### config.mk
export PLATFORM = ihp-sg13g2
export DESIGN_NAME = rgb565_fb_writer
export DESIGN_NICKNAME = d
export VERILOG_FILES = /design/src/rtl/fb_writer_pkg.sv /design/src/rtl/fb_addr_counter.sv /design/src/rtl/rgb565_fb_writer.sv
export SDC_FILE = /design/constraint.sdc
export NUM_CORES = 1
export LEC_CHECK = 0
export BUFFER_PORTS_ARGS = -buffer_cell sg13g2_buf_2
export CAP_MARGIN = 20
export CORE_ASPECT_RATIO = 0.7
export CORE_UTILIZATION = 55
export CTS_CLUSTER_SIZE = 6
export DETAILED_ROUTE_END_ITERATION = 16
export PLACE_DENSITY = 0.8
export SETUP_SLACK_MARGIN = 0.02
export SKIP_LAST_GASP = 1
export SLEW_MARGIN = 20
export SYNTH_ARGS = -nofsm -noshare
export SYNTH_HDL_FRONTEND = slang
export SYNTH_SLANG_ARGS = --single-unit
export TNS_END_PERCENT = 1
### constraint.sdc
create_clock -name iClk -period 1.5 [get_ports iClk]
set_input_delay 0.075 -clock iClk [delete_from_list [all_inputs] [get_ports iClk]]
set_output_delay 0.075 -clock iClk [all_outputs]
set_load 0.05 [all_outputs]
### src/rtl/fb_writer_pkg.sv
// Shared constants for the RGB565 frame-buffer writer: FSM encoding and default geometry.
package fb_writer_pkg;

  localparam int unsigned H_ACT_DEF  = 480;
  localparam int unsigned V_ACT_DEF  = 272;
  localparam int unsigned ADDR_W_DEF = 17;
  localparam int unsigned RGB565_W   = 16;

  localparam int unsigned ST_W = 2;
  localparam logic [ST_W-1:0] ST_IDLE  = 2'd0;
  localparam logic [ST_W-1:0] ST_WRITE = 2'd1;
  localparam logic [ST_W-1:0] ST_DROP  = 2'd2;
  localparam logic [ST_W-1:0] ST_DONE  = 2'd3;

endpackage

### src/rtl/fb_addr_counter.sv
// x/y/linear pixel counters for one frame; clear and increment may coincide (clear first).
module fb_addr_counter
  import fb_writer_pkg::*;
#(
  parameter int unsigned H_ACT  = H_ACT_DEF,
  parameter int unsigned V_ACT  = V_ACT_DEF,
  parameter int unsigned ADDR_W = ADDR_W_DEF
) (
  input  logic              clk,
  input  logic              rst_n,
  input  logic              clr,
  input  logic              inc,
  output logic [ADDR_W-1:0] addr_c,
  output logic              last_c
);

  localparam int unsigned X_W = (H_ACT > 1) ? $clog2(H_ACT) : 1;
  localparam int unsigned Y_W = (V_ACT > 1) ? $clog2(V_ACT) : 1;

  logic [X_W-1:0]    x_q, x_d, x_base;
  logic [Y_W-1:0]    y_q, y_d, y_base;
  logic [ADDR_W-1:0] a_q, a_d, a_base;
  logic              x_end;

  // Base values describe the pixel being accepted this cycle.
  always_comb begin
    x_base = clr ? '0 : x_q;
    y_base = clr ? '0 : y_q;
    a_base = clr ? '0 : a_q;
    x_end  = (x_base == X_W'(H_ACT - 1));
    last_c = x_end && (y_base == Y_W'(V_ACT - 1));
    addr_c = a_base;

    x_d = x_base;
    y_d = y_base;
    a_d = a_base;
    if (inc) begin
      if (x_end) begin
        x_d = '0;
        y_d = last_c ? '0 : y_base + Y_W'(1);
      end else begin
        x_d = x_base + X_W'(1);
      end
      a_d = last_c ? '0 : a_base + ADDR_W'(1);
    end
  end

  always_ff @(posedge clk or negedge rst_n) begin
    if (!rst_n) begin
      x_q <= '0;
      y_q <= '0;
      a_q <= '0;
    end else begin
      x_q <= x_d;
      y_q <= y_d;
      a_q <= a_d;
    end
  end

endmodule

### src/rtl/rgb565_fb_writer.sv
// Writes one RGB565 frame per SOF into a double-banked RAM and publishes the latest complete bank.
module rgb565_fb_writer
  import fb_writer_pkg::*;
#(
  parameter int unsigned H_ACT  = H_ACT_DEF,
  parameter int unsigned V_ACT  = V_ACT_DEF,
  parameter int unsigned ADDR_W = ADDR_W_DEF
) (
  input  logic                iClk,
  input  logic                wRsn,
  input  logic                wEnClk,
  input  logic                wStFrame,
  input  logic                wFgRgb565Valid,
  input  logic [RGB565_W-1:0] wRgb565,
  input  logic                wRdBusy,
  input  logic                wErrClr,
  output logic                wRamWe,
  output logic [ADDR_W:0]     wRamAddr,
  output logic [RGB565_W-1:0] wRamWrData,
  output logic                wFrameDone,
  output logic                wRdBank,
  output logic                wRdBankValid,
  output logic                wErrOvf,
  output logic                wErrShort
);

  logic [ST_W-1:0]     state_q, state_d;
  logic                wr_bank_q, wr_bank_d;
  logic                rd_bank_q, rd_bank_d;
  logic                rd_valid_q, rd_valid_d;
  logic                we_q, we_d;
  logic [ADDR_W:0]     addr_q, addr_d;
  logic [RGB565_W-1:0] data_q, data_d;
  logic                done_q, done_d;
  logic                ovf_q, ovf_d;
  logic                short_q, short_d;

  logic                pixel, sof, accept;
  logic                cnt_clr, cnt_inc;
  logic                ovf_evt, short_evt;
  logic [ADDR_W-1:0]   pix_addr_c;
  logic                pix_last_c;

  assign pixel = wEnClk & wFgRgb565Valid;
  assign sof   = wEnClk & wStFrame;

  fb_addr_counter #(
    .H_ACT  (H_ACT),
    .V_ACT  (V_ACT),
    .ADDR_W (ADDR_W)
  ) u_cnt (
    .clk    (iClk),
    .rst_n  (wRsn),
    .clr    (cnt_clr),
    .inc    (cnt_inc),
    .addr_c (pix_addr_c),
    .last_c (pix_last_c)
  );

  always_comb begin
    state_d    = state_q;
    wr_bank_d  = wr_bank_q;
    rd_bank_d  = rd_bank_q;
    rd_valid_d = rd_valid_q;
    we_d       = 1'b0;
    addr_d     = addr_q;
    data_d     = data_q;
    done_d     = 1'b0;
    accept     = 1'b0;
    cnt_clr    = 1'b0;
    ovf_evt    = 1'b0;
    short_evt  = 1'b0;

    case (state_q)
      ST_IDLE, ST_DROP: begin
        // SOF is re-evaluated against the reader here so we never write under it.
        if (sof) begin
          if (!wRdBusy) begin
            state_d = ST_WRITE;
            cnt_clr = 1'b1;
            accept  = pixel;
          end else begin
            state_d = ST_DROP;
          end
        end else if (pixel && (state_q == ST_IDLE)) begin
          ovf_evt = 1'b1;
        end
      end
      ST_WRITE: begin
        if (sof) begin
          short_evt = 1'b1;
          cnt_clr   = 1'b1;
        end
        accept = pixel;
      end
      ST_DONE: begin
        done_d     = 1'b1;
        rd_bank_d  = wr_bank_q;
        rd_valid_d = 1'b1;
        wr_bank_d  = ~wr_bank_q;
        state_d    = ST_IDLE;
        ovf_evt    = pixel;
      end
      default: state_d = ST_IDLE;
    endcase

    cnt_inc = accept;
    if (accept) begin
      we_d   = 1'b1;
      addr_d = {wr_bank_q, pix_addr_c};
      data_d = wRgb565;
      if (pix_last_c) state_d = ST_DONE;
    end

    // A same-cycle error event wins over the clear.
    ovf_d   = (ovf_q & ~wErrClr) | ovf_evt;
    short_d = (short_q & ~wErrClr) | short_evt;
  end

  always_ff @(posedge iClk or negedge wRsn) begin
    if (!wRsn) begin
      state_q    <= ST_IDLE;
      wr_bank_q  <= 1'b0;
      rd_bank_q  <= 1'b0;
      rd_valid_q <= 1'b0;
      we_q       <= 1'b0;
      addr_q     <= '0;
      data_q     <= '0;
      done_q     <= 1'b0;
      ovf_q      <= 1'b0;
      short_q    <= 1'b0;
    end else begin
      state_q    <= state_d;
      wr_bank_q  <= wr_bank_d;
      rd_bank_q  <= rd_bank_d;
      rd_valid_q <= rd_valid_d;
      we_q       <= we_d;
      addr_q     <= addr_d;
      data_q     <= data_d;
      done_q     <= done_d;
      ovf_q      <= ovf_d;
      short_q    <= short_d;
    end
  end

  assign wRamWe       = we_q;
  assign wRamAddr     = addr_q;
  assign wRamWrData   = data_q;
  assign wFrameDone   = done_q;
  assign wRdBank      = rd_bank_q;
  assign wRdBankValid = rd_valid_q;
  assign wErrOvf      = ovf_q;
  assign wErrShort    = short_q;

endmodule

**Word-level counts from Yosys, hierarchy flattened**

Cells that the tools add are included.
W data, S select, Z words.

- Register bits after elaboration: 78
- Bits of input ports: 23
- Output and inout bits: 40
- Word-level logic and storage cells: 61

- Add/sub/neg operators: 3
- Equal/unequal tests: 5
- Mux-type cells: 28
- Bitwise operators: 8
- Reduce and logical (&&, ||, !) cells: 4

Operator list:

| operator | number |
|---|---|
| $mux W9 | 7 |
| $mux W17 | 3 |
| $add A9 B1 Y9 const B | 2 |
| $eq A9 B9 Y1 const B | 2 |
| $add A17 B1 Y17 const B | 1 |
| $mux W1 | 10 |
| $mux W2 | 4 |
| $pmux W1 S2 | 3 |
| $and A1 B1 Y1 | 4 |
| $eq A2 B2 Y1 const B | 2 |
| $pmux W2 S2 | 1 |
| $eq A2 B1 Y1 const B | 1 |
| $logic_and A1 B1 Y1 | 2 |
| $logic_not A2 Y1 | 1 |
| $not A1 Y1 | 2 |
| $or A1 B1 Y1 | 2 |
| $reduce_or A2 Y1 | 1 |

**Logic depth before layout (Yosys ltp)**

Gate-level depths: netlist of the first run.

- Word-level depth: 9
- Depth in mapped cells: 8
- Mapped depth without buffers: 6

**Hierarchy**

From an unflattened synthesis of the first run, not the netlist that was laid out.

- Cell total of the unflattened synthesis: 320
- Area total of the unflattened synthesis: 6569.9 um2

By module, submodules not included:

| module | times used | cells each | area each (um2) | sequential area each (um2) |
|---|---|---|---|---|
| fb_addr_counter | 1 | 214 | 3443.7 | 1714.6 |
| rgb565_fb_writer | 1 | 106 | 3126.2 | 2106.5 |

**Worst setup path before layout of the first run**

No wires, ideal clock.

- Path kind: reg-to-reg
- From: register u_cnt.x_q[4]
- To: register state_q[1]
- Setup time: 117 ps
- Data arrival time: 1123 ps
- Data required time: 1383 ps
- Slack: 260 ps
- Cell stages (with the launch flop): 7
- Buffers on the path: 1
- Period minus slack after synthesis: 1240 ps
- Cell sequence: dfrbpq_1 -> and4_2 -> and4_1 -> buf_8 -> nand3b_1 -> nor4_2 -> or2_1

- Word-level cells in the longest chain between the ends: 5

RTL lines:

| item | RTL line | text |
|---|---|---|
| start, declared | fb_addr_counter.sv:20 | `logic [X_W-1:0] x_q, x_d, x_base;` |
| start signal, assigned | fb_addr_counter.sv:50 | `x_q <= '0;` |
| start signal, assigned | fb_addr_counter.sv:54 | `x_q <= x_d;` |
| $mux W9 | fb_addr_counter.sv:27 | `x_base = clr ? '0 : x_q;` |
| $eq A9 B9 Y1 | fb_addr_counter.sv:30 | `x_end = (x_base == X_W'(H_ACT - 1));` |
| $logic_and A1 B1 Y1 | fb_addr_counter.sv:31 | `last_c = x_end && (y_base == Y_W'(V_ACT - 1));` |
| $mux W2 | rgb565_fb_writer.sv:112 | `if (pix_last_c) state_d = ST_DONE;` |
| $mux W2 | rgb565_fb_writer.sv:108 | `if (accept) begin` |
| named net state_d[1] | rgb565_fb_writer.sv:27 | `logic [ST_W-1:0] state_q, state_d;` |
| end signal, assigned | rgb565_fb_writer.sv:133 | `state_q <= state_d;` |
| end, declared | rgb565_fb_writer.sv:27 |  |

The timed path passes the listed nets, and every way through them passes these cells.
A chain may end at the register's enable or synchronous reset.

**Worst setup path after layout of the first run**

- From: register state_q[0]
- To: register addr_q[11], in the netlist wRamAddr[11]

- Word-level cells in the longest chain between the ends: 4
- Elaborated cells on any way between the ends: 7
- Classes of those cells: eq/ne (2); mux (3); reduce/logical (2)

RTL lines:

| item | RTL line | text |
|---|---|---|
| $eq A2 B2 Y1 or $logic_not A2 Y1 (tied branches) | rgb565_fb_writer.sv:74 | `case (state_q)` |
| $reduce_or A2 Y1 | rgb565_fb_writer.sv:74 |  |
| $pmux W1 S2 | rgb565_fb_writer.sv:74 |  |
| $mux W17 | fb_addr_counter.sv:29 | `a_base = clr ? '0 : a_q;` |
| end signal, assigned | rgb565_fb_writer.sv:138 | `addr_q <= addr_d;` |
| end, declared | rgb565_fb_writer.sv:32 | `logic [ADDR_W:0] addr_q, addr_d;` |

Several ways; a longest one is shown, not always the timed one.

==> out/results.ini, run 1 <==
[place]
gp_congestion = 0.521
dpl_cell_area_um2 = 7140
dpl.cell_count = 421
dpl.hpwl_mm = 8.23
port_buffers = 62

[clock_network]
cts_setup_buffers = 0
cts_buffers = 17
cts_root_buf = buf_4
clock_path_buffers = 2
cts_tree = built
clkSlewWorstSetupHoldPaths_ns = 0.03
clock-sinks = 78
htree_levels = 4
clk_latency_ns = 0.33

[floorplanning]
dieArea_um2 = 20600
start_util = 0.576
pin_count = 63
die_x_um = 164
core_area_um2 = 11200
n_tap_cell = 0
fp-row-count = 23
die_h_um = 126

[pwr]
max-vdd-ir-drop_mv = 9.02
powerDensity_nw_per_um2 = 771
power_mw = 6.06
p_leak_nw = 265

[timing]
tightest_slew_ns = 0.360
timing.hold.ws_ns = 0.0515
drv_fanout = 1
final-setup-viol-count = 0
rsz0062_at_grt = no
finalHoldViolCount = 0
slew_headroom = 0.856
skew_ns = 0.00833
fmax_mhz = 742
fin_crit_ns = 1.35
finalSetupTns_ns = 0
period_share = 0.898
drv_slew = 0

[worst_setup_path]
r2r_cells = 7
end_kind = flop
worst_setup_path_start_kind = flop
cp_data_arrival_time_ns = 1.57
worst_path_max_delay_cell = dfrbpq_1
max_stage_delay_ns = 0.26
rr_endpoint = wRamAddr[11]
cpMostUsedCell = buf_1
worstReg2RegStart = state_q[0]
crit_required_ns = 1.72
r2r_slack_ns = 0.15
crit_chain = nand2b_2 -> o21ai_1 -> nand2_2 -> buf_1 -> buf_1 -> nor3_1 -> a21o_1
cp_max_fo = 8
crit_type = reg -> reg

[detailed_routing]
vias = 2657
drtPass1Iterations = 4
post_drt_via_cell_ratio = 5.79
route.antenna.remaining_nets = 0
drt_iter0_markers = 104
routedWlPerCell_um = 23.6
drc = 0
wl_mm = 10.8

[yosys]
synth_seq_area_share = 0.593
synth_top_cell_area_share = 0.593
synth_cell_types = 33
synth_area_leaders = dfrbpq_1 (59%), mux2_1 (5.9%), nor2_1 (3.8%)
synth_nets = 357
syn-mean-instance-area_um2 = 19.3
synth_area_um2 = 6440
synthFlopType = dfrbpq_1
syn_inst = 334
synth-seq-cells = 78
synth_largest_area_cell = dfrbpq_1
ys.warnings.count = 1

[global_route]
antenna_found_initial = 0
grt_pass1_wl_mm = 17.5
grt_usage = 0.0743
overflow = 0
grt_pass1_vias = 2806
grt_max_degree = 17

[worst_hold_path]
hold_class = in -> reg
worstHoldStart = wFgRgb565Valid
whs_endpoint = u_cnt.a_q[3]
min_path_cells = 5

[cells_and_area]
area_growth_pct = 22.1
layout-drive-gt1-share = 0.203
final_cell_mix = dfrbpq_1 (78), buf_2 (67), nor2_1 (34), buf_1 (33)
design_area_um2 = 7860
n_antenna_cell = 0
layout_commonest_cell = dfrbpq_1
fin_cells = 459
final_nets = 482

[outcome]
violations = fanout limit
status = complete, but fails checks

[flow_run]
cap_viol_max_count = 0

[cells in the mapped netlist, types with 2 or more instances]
master,n
nand4_1,6
nor2_1,34
nand3_1,26
or2_1,5
inv_1,24
nand2b_1,2
nand2_1,27
and2_1,4
a21oi_1,2
a21o_1,3
buf_2,5
nand3b_1,3
buf_4,3
nor4_2,2
dfrbpq_1,78
nor3_1,9
mux2_1,21
o21ai_1,26
buf_1,4
a22oi_1,2
nor4_1,7
xnor2_1,16
xor2_1,15
[layer usage]
metal | share of wire | global-route usage | vias up | wire (um)
Metal5 | 0 | 0 | - | 0
Metal4 | 0.010 | 0 | 0 | 111
Metal3 | 0.45 | 0.123 | 25 | 4910
Metal2 | 0.54 | 0.179 | 1193 | 5810
Metal1 | - | - | 1439 | -
[registers in the layout, summed over array words and instances (netlist names)]
name,cells
u_cnt.y_q,9
wr_bank_q,1
wRamAddr,18
wFrameDone,1
u_cnt.a_q,17
wErrOvf,1
u_cnt.x_q,9
state_q,2
wRamWe,1
wErrShort,1
wRdBank,1
wRdBankValid,1
wRamWrData,16
[kinds of logic (layout without fill, tap and decap cells)]
| family | Yosys count | count (layout) | synth area share |
|---|---|---|---|
| AOI/OAI and AO/OA | 33 | 33 | 0.0487 |
| and+or+nand+nor | 133 | 133 | 0.185 |
| muxes | 21 | 21 | 0.0592 |
| DFF | 78 | 78 | 0.593 |
| buffers and inverters | 38 | 163 | 0.0434 |
| xor gates and xnor gates | 31 | 31 | 0.0699 |
[metrics by stage]
step	utilization	setup slack [ns]
finish	0.703	0.153
global route	0.703	0.0228
CTS	0.702	0.0602
detailed placement	0.639	0.0556
global placement	0.639	0.170
floorplan	-	0.260
[where the power goes]
part           internal, mW  switching [mW]
Clock                 0.807           0.520
Combinational         0.434           0.818
Sequential             3.33           0.153
[worst max path at each step]
stage	start	cells after the start	slack [ns]	endpoint
after floorplan	u_cnt.x_q[4]	6	0.26	state_q[1]
after global placement	state_q[0]	6	0.17	wRamWrData[12]
after detailed placement	state_q[0]	6	0.06	wRamWrData[15]
after CTS	state_q[0]	6	0.06	wRamWrData[2]
after global routing	state_q[0]	6	0.02	u_cnt.y_q[4]
final	state_q[0]	7	0.15	wRamAddr[11]
[critical path, delay by kind of cell (launching register included)]
family	cells	cell delay, ns
DFF	1	0.26
buffers and inverters	2	0.30
and+or+nand+nor	3	0.45
AOI/OAI and AO/OA	2	0.22
[area by class of cell]
| class | count | area [um^2] |
|---|---|---|
| fill | 481 | 3320 |
| timing repair buffer | 119 | 1160 |
| multi-input combinational | 218 | 2340 |
| sequential | 78 | 3820 |
| inverter | 25 | 138 |
| clock inverter | 2 | 10.9 |
| clock buffer | 17 | 392 |
[what timing repair did]
action / CTS / global route
hold buffers: 19 / 0
gates resized for setup: 0 / 2
setup endpoints to repair: 0 / 16
endpoints found under the hold margin: 23 / 0
No activity file was read; power rests on OpenSTA's default activity.
==> run 2, diff against run 1 <==
SYNTH_HIERARCHICAL = 1   (was unset)
==> run 2 against run 1 <==
Compared with the run above:
- the flow finishes with violations (fanout limit, setup timing)
- die area increased by 1.5%
- register-to-register slack worse by 0.19 ns
- global-route usage rose by 0.77 points
- clock skew is 0.0047 ns lower
- wire length grew 14%
- largest power group unchanged
- core utilization increased by 2.7 points
- sequential power is 3% higher
- synthesized area rose by 2.0%
==> out/results.ini, run 2 <==
[floorplanning]
pin_count = 63  ; unchanged
die_h_um = 126  ; about the same
start_util = 0.581  ; was 0.576
fp-row-count = 23  ; unchanged
dieArea_um2 = 20900  ; was 20600 um^2
n_tap_cell = 0  ; unchanged
die_x_um = 166  ; was 164 um
core_area_um2 = 11300  ; was 11200 um^2

[worst_setup_path]
worstReg2RegStart = state_q[0]  ; unchanged
worst_path_max_delay_cell = dlygate4sd3_1  ; was dfrbpq_1
crit_required_ns = 1.71  ; was 1.72 ns
end_kind = flop  ; unchanged
cp_max_fo = 8  ; unchanged
crit_chain = dlygate4sd3_1 -> buf_2 -> or2_1 -> o21ai_1 -> nor2b_2 -> buf_1 -> buf_1 -> buf_4 -> buf_2 -> mux2_1  ; was nand2b_2 -> o21ai_1 -> nand2_2 -> buf_1 -> buf_1 -> nor3_1 -> a21o_1
r2r_cells = 8  ; was 7
rr_endpoint = wRamWrData[2]  ; was wRamAddr[11]
crit_type = in -> reg  ; was reg -> reg
max_stage_delay_ns = 0.37  ; was 0.26 ns
worst_setup_path_start_kind = input port  ; was flop
cp_data_arrival_time_ns = 1.76  ; was 1.57 ns
r2r_slack_ns = -0.04  ; was 0.15 ns

[yosys]
synth_comb_area_leader = simple AND/OR/NAND/NOR gates  ; unchanged
synth-simple-area-share = 0.178  ; was 0.185
synthMostInstantiatedCell = dfrbpq_1  ; unchanged
synth_area_leaders = dfrbpq_1 (58%), mux2_1 (9.7%), nor2_1 (3.6%)  ; was dfrbpq_1 (59%), mux2_1 (5.9%), nor2_1 (3.8%)
synth_top_cell_area_share = 0.582  ; was 0.593
synth_nets = 343  ; was 357
synth_seq_area_share = 0.582  ; was 0.593
synthXorXnorAreaFrac = 0.0508  ; was 0.0699
synth-seq-cells = 78  ; unchanged
syn_inst = 320  ; was 334
synth_compound_area_frac = 0.0259  ; was 0.0487
syn-mean-instance-area_um2 = 20.5  ; was 19.3 um^2
ys.warnings.count = 4  ; was 1
synth_largest_area_cell = dfrbpq_1  ; unchanged
synth_area_um2 = 6570  ; was 6440 um^2
synth_cell_types = 30  ; was 33
synthFlopType = dfrbpq_1  ; unchanged
muxShareOfSynthArea = 0.115  ; was 0.0592
synth_commonest_cells = dfrbpq_1 (78), mux2_1 (35), nor2_1 (33), inv_1 (18), nand2_1 (17)  ; was dfrbpq_1 (78), nor2_1 (34), nand2_1 (27), nand3_1 (26), o21ai_1 (26)

[detailed_routing]
drt_iter0_markers = 109  ; was 104
route.antenna.remaining_nets = 0  ; unchanged
post_drt_via_cell_ratio = 5.92  ; was 5.79
wl_mm = 12.3  ; was 10.8 mm
drtPass1Iterations = 4  ; unchanged
drc = 0  ; unchanged
vias = 2858  ; was 2657
routedWlPerCell_um = 25.6  ; was 23.6 um

[pwr]
max-vdd-ir-drop_mv = 8.10  ; was 9.02 mV
powerDensity_nw_per_um2 = 793  ; was 771 nW/um^2
power_mw = 6.54  ; was 6.06 mW
p_leak_nw = 256  ; was 265 nW

[timing]
fmax_mhz = 646  ; was 742 MHz
slew_headroom = 0.879  ; was 0.856
fin_crit_ns = 1.55  ; was 1.35 ns
skew_ns = 0.00367  ; was 0.00833 ns
drv_fanout = 1  ; unchanged
tightest_slew_ns = 0.303  ; was 0.360 ns
setup_ws_ns = -0.0471  ; was 0.153 ns
finalHoldViolCount = 0  ; unchanged
rsz0062_at_grt = yes  ; was no
drv_slew = 0  ; unchanged
final-setup-viol-count = 10  ; was 0
period_share = 1.03  ; was 0.898
timing.hold.ws_ns = 0.0343  ; was 0.0515 ns

[clock_network]
cts_tree = built  ; unchanged
htree_levels = 4  ; unchanged
cts_root_buf = buf_4  ; unchanged
clock_path_buffers = 2  ; unchanged
cts_buffers = 17  ; unchanged
clk_latency_ns = 0.34  ; was 0.33 ns
clkSlewWorstSetupHoldPaths_ns = 0.04  ; was 0.03 ns
clock-sinks = 78  ; unchanged

[global_route]
grt_usage = 0.0820  ; was 0.0743
grt_pass1_wl_mm = 19.3  ; was 17.5 mm
grt_pass1_vias = 2947  ; was 2806
antenna_found_initial = 0  ; unchanged
grt_max_degree = 17  ; unchanged
overflow = 0  ; unchanged

[cells_and_area]
final_cell_mix = dfrbpq_1 (77), buf_2 (65), buf_1 (64), mux2_1 (35), nor2_1 (33)  ; was dfrbpq_1 (78), buf_2 (67), nor2_1 (34), buf_1 (33)
fin_cells = 483  ; was 459
fillers = 455  ; was 481
final_nets = 493  ; was 482
layout_commonest_cell = dfrbpq_1  ; unchanged
n_antenna_cell = 0  ; unchanged
design_area_um2 = 8250  ; was 7860 um^2
area_growth_pct = 25.6  ; was 22.1%
layout-drive-gt1-share = 0.211  ; was 0.203
utilization = 0.730  ; was 0.703
largest_reg_flops = 18  ; unchanged

[outcome]
status = complete, but fails checks  ; unchanged
violations = fanout limit, setup timing  ; was fanout limit

[worst_hold_path]
whs_endpoint = state_q[1]  ; was u_cnt.a_q[3]
worstHoldStart = wStFrame  ; was wFgRgb565Valid
hold_class = in -> reg  ; unchanged
min_path_cells = 4  ; was 5

[place]
dpl.cell_count = 417  ; was 421
gp_congestion = 0.548  ; was 0.521
dpl.hpwl_mm = 8.60  ; was 8.23 mm
port_buffers = 62  ; unchanged
dpl_cell_area_um2 = 7290  ; was 7140 um^2

[flow_run]
cap_viol_max_count = 0  ; unchanged

run 2: worst max-delay path by stage:
stage               start       endpoint  slack, ns  cells after the start
2_1_floorplan  state_q[0]   u_cnt/x_q[8]      -0.02                     11
3_3_place_gp   state_q[0]  wRamWrData[8]       0.05                      7
3_5_place_dp   state_q[0]  wRamWrData[5]      -0.04                      7
4_1_cts        state_q[0]   u_cnt/y_q[8]     -0.004                     10
5_1_grt        state_q[0]   u_cnt/y_q[8]      -0.15                     10
6_report          wRdBusy  wRamWrData[2]      -0.05                     10
run 2: kinds of logic after synthesis:
logic type	after synthesis
AOI/OAI and AO/OA	18
DFF	78
buffers and inverters	28
muxes	41
xor gates and xnor gates	23
and+or+nand+nor	132
run 2: layout make-up:
class | instances | area, um^2 | share of cell area
Clock buffer | 30 | 486 | 0.0589
Clock inverter | 2 | 10.9 | 0.00132
Inverter | 18 | 98.0 | 0.0119
Multi-Input combinational cell | 214 | 2470 | 0.300
Sequential cell | 78 | 3820 | 0.463
Timing Repair Buffer | 141 | 1360 | 0.165
run 2: report_power, final:
group	internal [mW]	switching [mW]
clock network	0.905	0.560
logic	0.579	0.927
registers	3.39	0.176
total	4.88	1.66
run 2: per-layer routing:
metal	global-route usage	up-vias	routed length (um)
Metal3	0.137	64	5720
Metal4	0.000225	0	323
Metal1	-	1453	-
Metal5	0	-	0
Metal2	0.199	1341	6300
run 2: timing repair:
item,4_1_cts,5_1_grt
hold buffers,20,1
pin swaps,0,8
setup endpoints to repair,12,56
gates resized for setup,1,4
endpoints found under the hold margin,20,1
setup buffers,0,13
gates cloned,0,0
run 2: per-stage QoR:
stage	setup TNS [ns]	setup WS, ns
floorplan	-0.0853	-0.0228
global placement	0	0.0516
detailed placement	-0.209	-0.0358
CTS	-0.00468	-0.00395
global route	-4.25	-0.151
finish	-0.252	-0.0471
run 2: critical path: cells and delay by family:
kind / cells / cell delay [ns]
AO/OA/AOI/OAI: 1 / 0.11
buffers and inverters: 6 / 1.08
multiplexers: 1 / 0.22
AND/OR/NAND/NOR: 2 / 0.28
==> run 3, diff against run 2 <==
CORE_UTILIZATION = 45   (was 55)
GPL_ROUTABILITY_DRIVEN = 1   (was unset)
PLACE_DENSITY = 0.67   (was 0.8)
==> run 3 against run 2 <==
Compared with the run above:
- the run ends with fanout limit unresolved
- clock power grew 63%
- worst setup slack gained 0.074 ns
- first-iteration DRC count rose by 17%
- total power grew 14%
- critical endpoint is now u_cnt/a_q[14]
- largest cell class unchanged
==> out/results.ini, run 3 (same netlist as run 2, synthesis figures left out) <==
[floorplanning]
die_h_um = 136  ; was 126 um
core_area_um2 = 14200  ; was 11300 um^2
dieArea_um2 = 24400  ; was 20900 um^2
die_x_um = 179  ; was 166 um
n_tap_cell = 0  ; unchanged
pin_count = 63  ; unchanged
start_util = 0.464  ; was 0.581
fp-row-count = 26  ; was 23

[timing]
drv_fanout = 1  ; unchanged
slew_headroom = 0.887  ; was 0.879
tightest_slew_ns = 0.284  ; was 0.303 ns
final-setup-viol-count = 0  ; was 10
rsz0062_at_grt = yes  ; unchanged
fmax_mhz = 679  ; was 646 MHz
drv_slew = 0  ; unchanged
finalHoldViolCount = 0  ; unchanged
skew_ns = 0.00920  ; was 0.00367 ns
period_share = 0.982  ; was 1.03
fin_crit_ns = 1.47  ; was 1.55 ns

[cells_and_area]
final_cell_mix = dfrbpq_1 (77), buf_2 (71), buf_1 (53), mux2_1 (35), nor2_1 (33)  ; was dfrbpq_1 (77), buf_2 (65), buf_1 (64), mux2_1 (35), nor2_1 (33)
final_nets = 484  ; was 493
area_growth_pct = 29.9  ; was 25.6%
layout_commonest_cell = dfrbpq_1  ; unchanged
design_area_um2 = 8540  ; was 8250 um^2
n_antenna_cell = 0  ; unchanged
layout-drive-gt1-share = 0.228  ; was 0.211
multi_input_area_um2 = 2480  ; was 2470 um^2
largest_reg_flops = 18  ; unchanged
fillers = 702  ; was 455
regArea_um2 = 3820  ; unchanged

[place]
gp_congestion = 0.487  ; was 0.548
dpl_cell_area_um2 = 7260  ; was 7290 um^2
dpl.hpwl_mm = 8.38  ; was 8.60 mm
port_buffers = 62  ; unchanged

[clock_network]
clkSlewWorstSetupHoldPaths_ns = 0.03  ; was 0.04 ns
htree_levels = 4  ; unchanged
cts_buffers = 17  ; unchanged
clk_latency_ns = 0.30  ; was 0.34 ns
clock-sinks = 78  ; unchanged
cts_tree = built  ; unchanged
clock_path_buffers = 2  ; unchanged
cts_root_buf = buf_8  ; was buf_4

[detailed_routing]
wl_mm = 11.9  ; was 12.3 mm
vias = 2682  ; was 2858
routedWlPerCell_um = 25.1  ; was 25.6 um
drc = 0  ; unchanged
drtPass1Iterations = 4  ; unchanged
route.antenna.remaining_nets = 0  ; unchanged
post_drt_via_cell_ratio = 5.66  ; was 5.92
drt_iter0_markers = 128  ; was 109

[pwr]
max-vdd-ir-drop_mv = 10.9  ; was 8.10 mV
p_leak_nw = 418  ; was 256 nW
powerDensity_nw_per_um2 = 871  ; was 793 nW/um^2
power_mw = 7.43  ; was 6.54 mW

[outcome]
violations = fanout limit  ; was fanout limit, setup timing
status = complete, but fails checks  ; unchanged

[worst_setup_path]
r2r_cells = 9  ; was 8
r2r_slack_ns = 0.03  ; was -0.04 ns
worst_setup_path_start_kind = flop  ; was input port
rr_endpoint = u_cnt/a_q[14]  ; was wRamWrData[2]
cp_data_arrival_time_ns = 1.64  ; was 1.76 ns
crit_type = reg -> reg  ; was in -> reg
end_kind = flop  ; unchanged
crit_required_ns = 1.67  ; was 1.71 ns
cp_max_fo = 6  ; was 8
worstReg2RegStart = state_q[0]  ; unchanged

[global_route]
grt_usage = 0.0689  ; was 0.0820
grt_pass1_vias = 2944  ; was 2947
grt_max_degree = 17  ; unchanged
grt_pass1_wl_mm = 18.9  ; was 19.3 mm
overflow = 0  ; unchanged
antenna_found_initial = 0  ; unchanged

[worst_hold_path]
min_path_cells = 3  ; was 4
whs_endpoint = state_q[0]  ; was state_q[1]
hold_class = in -> reg  ; unchanged
worstHoldStart = wRdBusy  ; was wStFrame

[flow_run]
cap_viol_max_count = 0  ; unchanged

[run 3: cell types whose count changed in the layout (fill, tap and decap cells not counted), sizes merged]
cell | before | now
buf | 150 | 143
dlygate4sd3 | 21 | 19
[run 3: final cells by class]
class / count / area share
flip-flops and latches: 78 / 0.448
clock inverters: 2 / 0.00128
clock buffers: 30 / 0.0988
multi-input cells: 214 / 0.290
repair buffers: 132 / 0.150
inverters: 18 / 0.0117
[run 3: worst max-delay path by stage]
stage	startpoint	cells after the start	endpoint
6_report	state_q[0]	9	u_cnt/a_q[14]
3_3_place_gp	state_q[0]	7	wRamWrData[13]
5_1_grt	state_q[1]	9	u_cnt/y_q[1]
4_1_cts	state_q[0]	9	u_cnt/a_q[8]
2_1_floorplan	state_q[0]	11	u_cnt/x_q[8]
3_5_place_dp	state_q[0]	7	wRamWrData[2]
[run 3: layer usage]
layer	track usage	wire, um	up-vias
Metal1	-	-	1439
Metal2	0.151	5580	1227
Metal3	0.127	6190	16
Metal4	0	121	0
Metal5	0	0	-
[run 3: through the flow]
stage	setup TNS (ns)	hold WS (ns)	std cells	setup slack [ns]	utilization
2_1_floorplan	-0.0853	0.172	320	-0.0228	-
3_3_place_gp	0	0.265	411	0.0142	0.513
3_5_place_dp	-0.00602	0.267	411	-0.00411	0.513
4_1_cts	0	0.0123	462	0.0231	0.596
5_1_grt	-0.926	0.0221	474	-0.0832	0.603
6_report	0	0.0279	474	0.0270	0.603
[run 3: critical path, cell delays in order (launching register included)]
cell	delay [ns]
dfrbpq_2	0.21
or2_1	0.13
o21ai_1	0.09
nor2b_2	0.18
nand4_1	0.17
nor3_2	0.13
buf_1	0.11
nand3_1	0.09
mux2_1	0.15
nor2b_1	0.08
[run 3: repair_timing]
action | CTS | global route
setup endpoints to repair | 7 | 33
hold endpoints to repair | 19 | 0
setup buffers | 0 | 12
hold buffers | 19 | 0
pin swaps | 0 | 5
gates resized for setup | 1 | 4
[run 3: report_power, final]
part | switching, mW | internal [mW]
Sequential | 0.183 | 3.40
Clock | 0.707 | 1.70
Combinational | 0.891 | 0.560
Total | 1.78 | 5.65
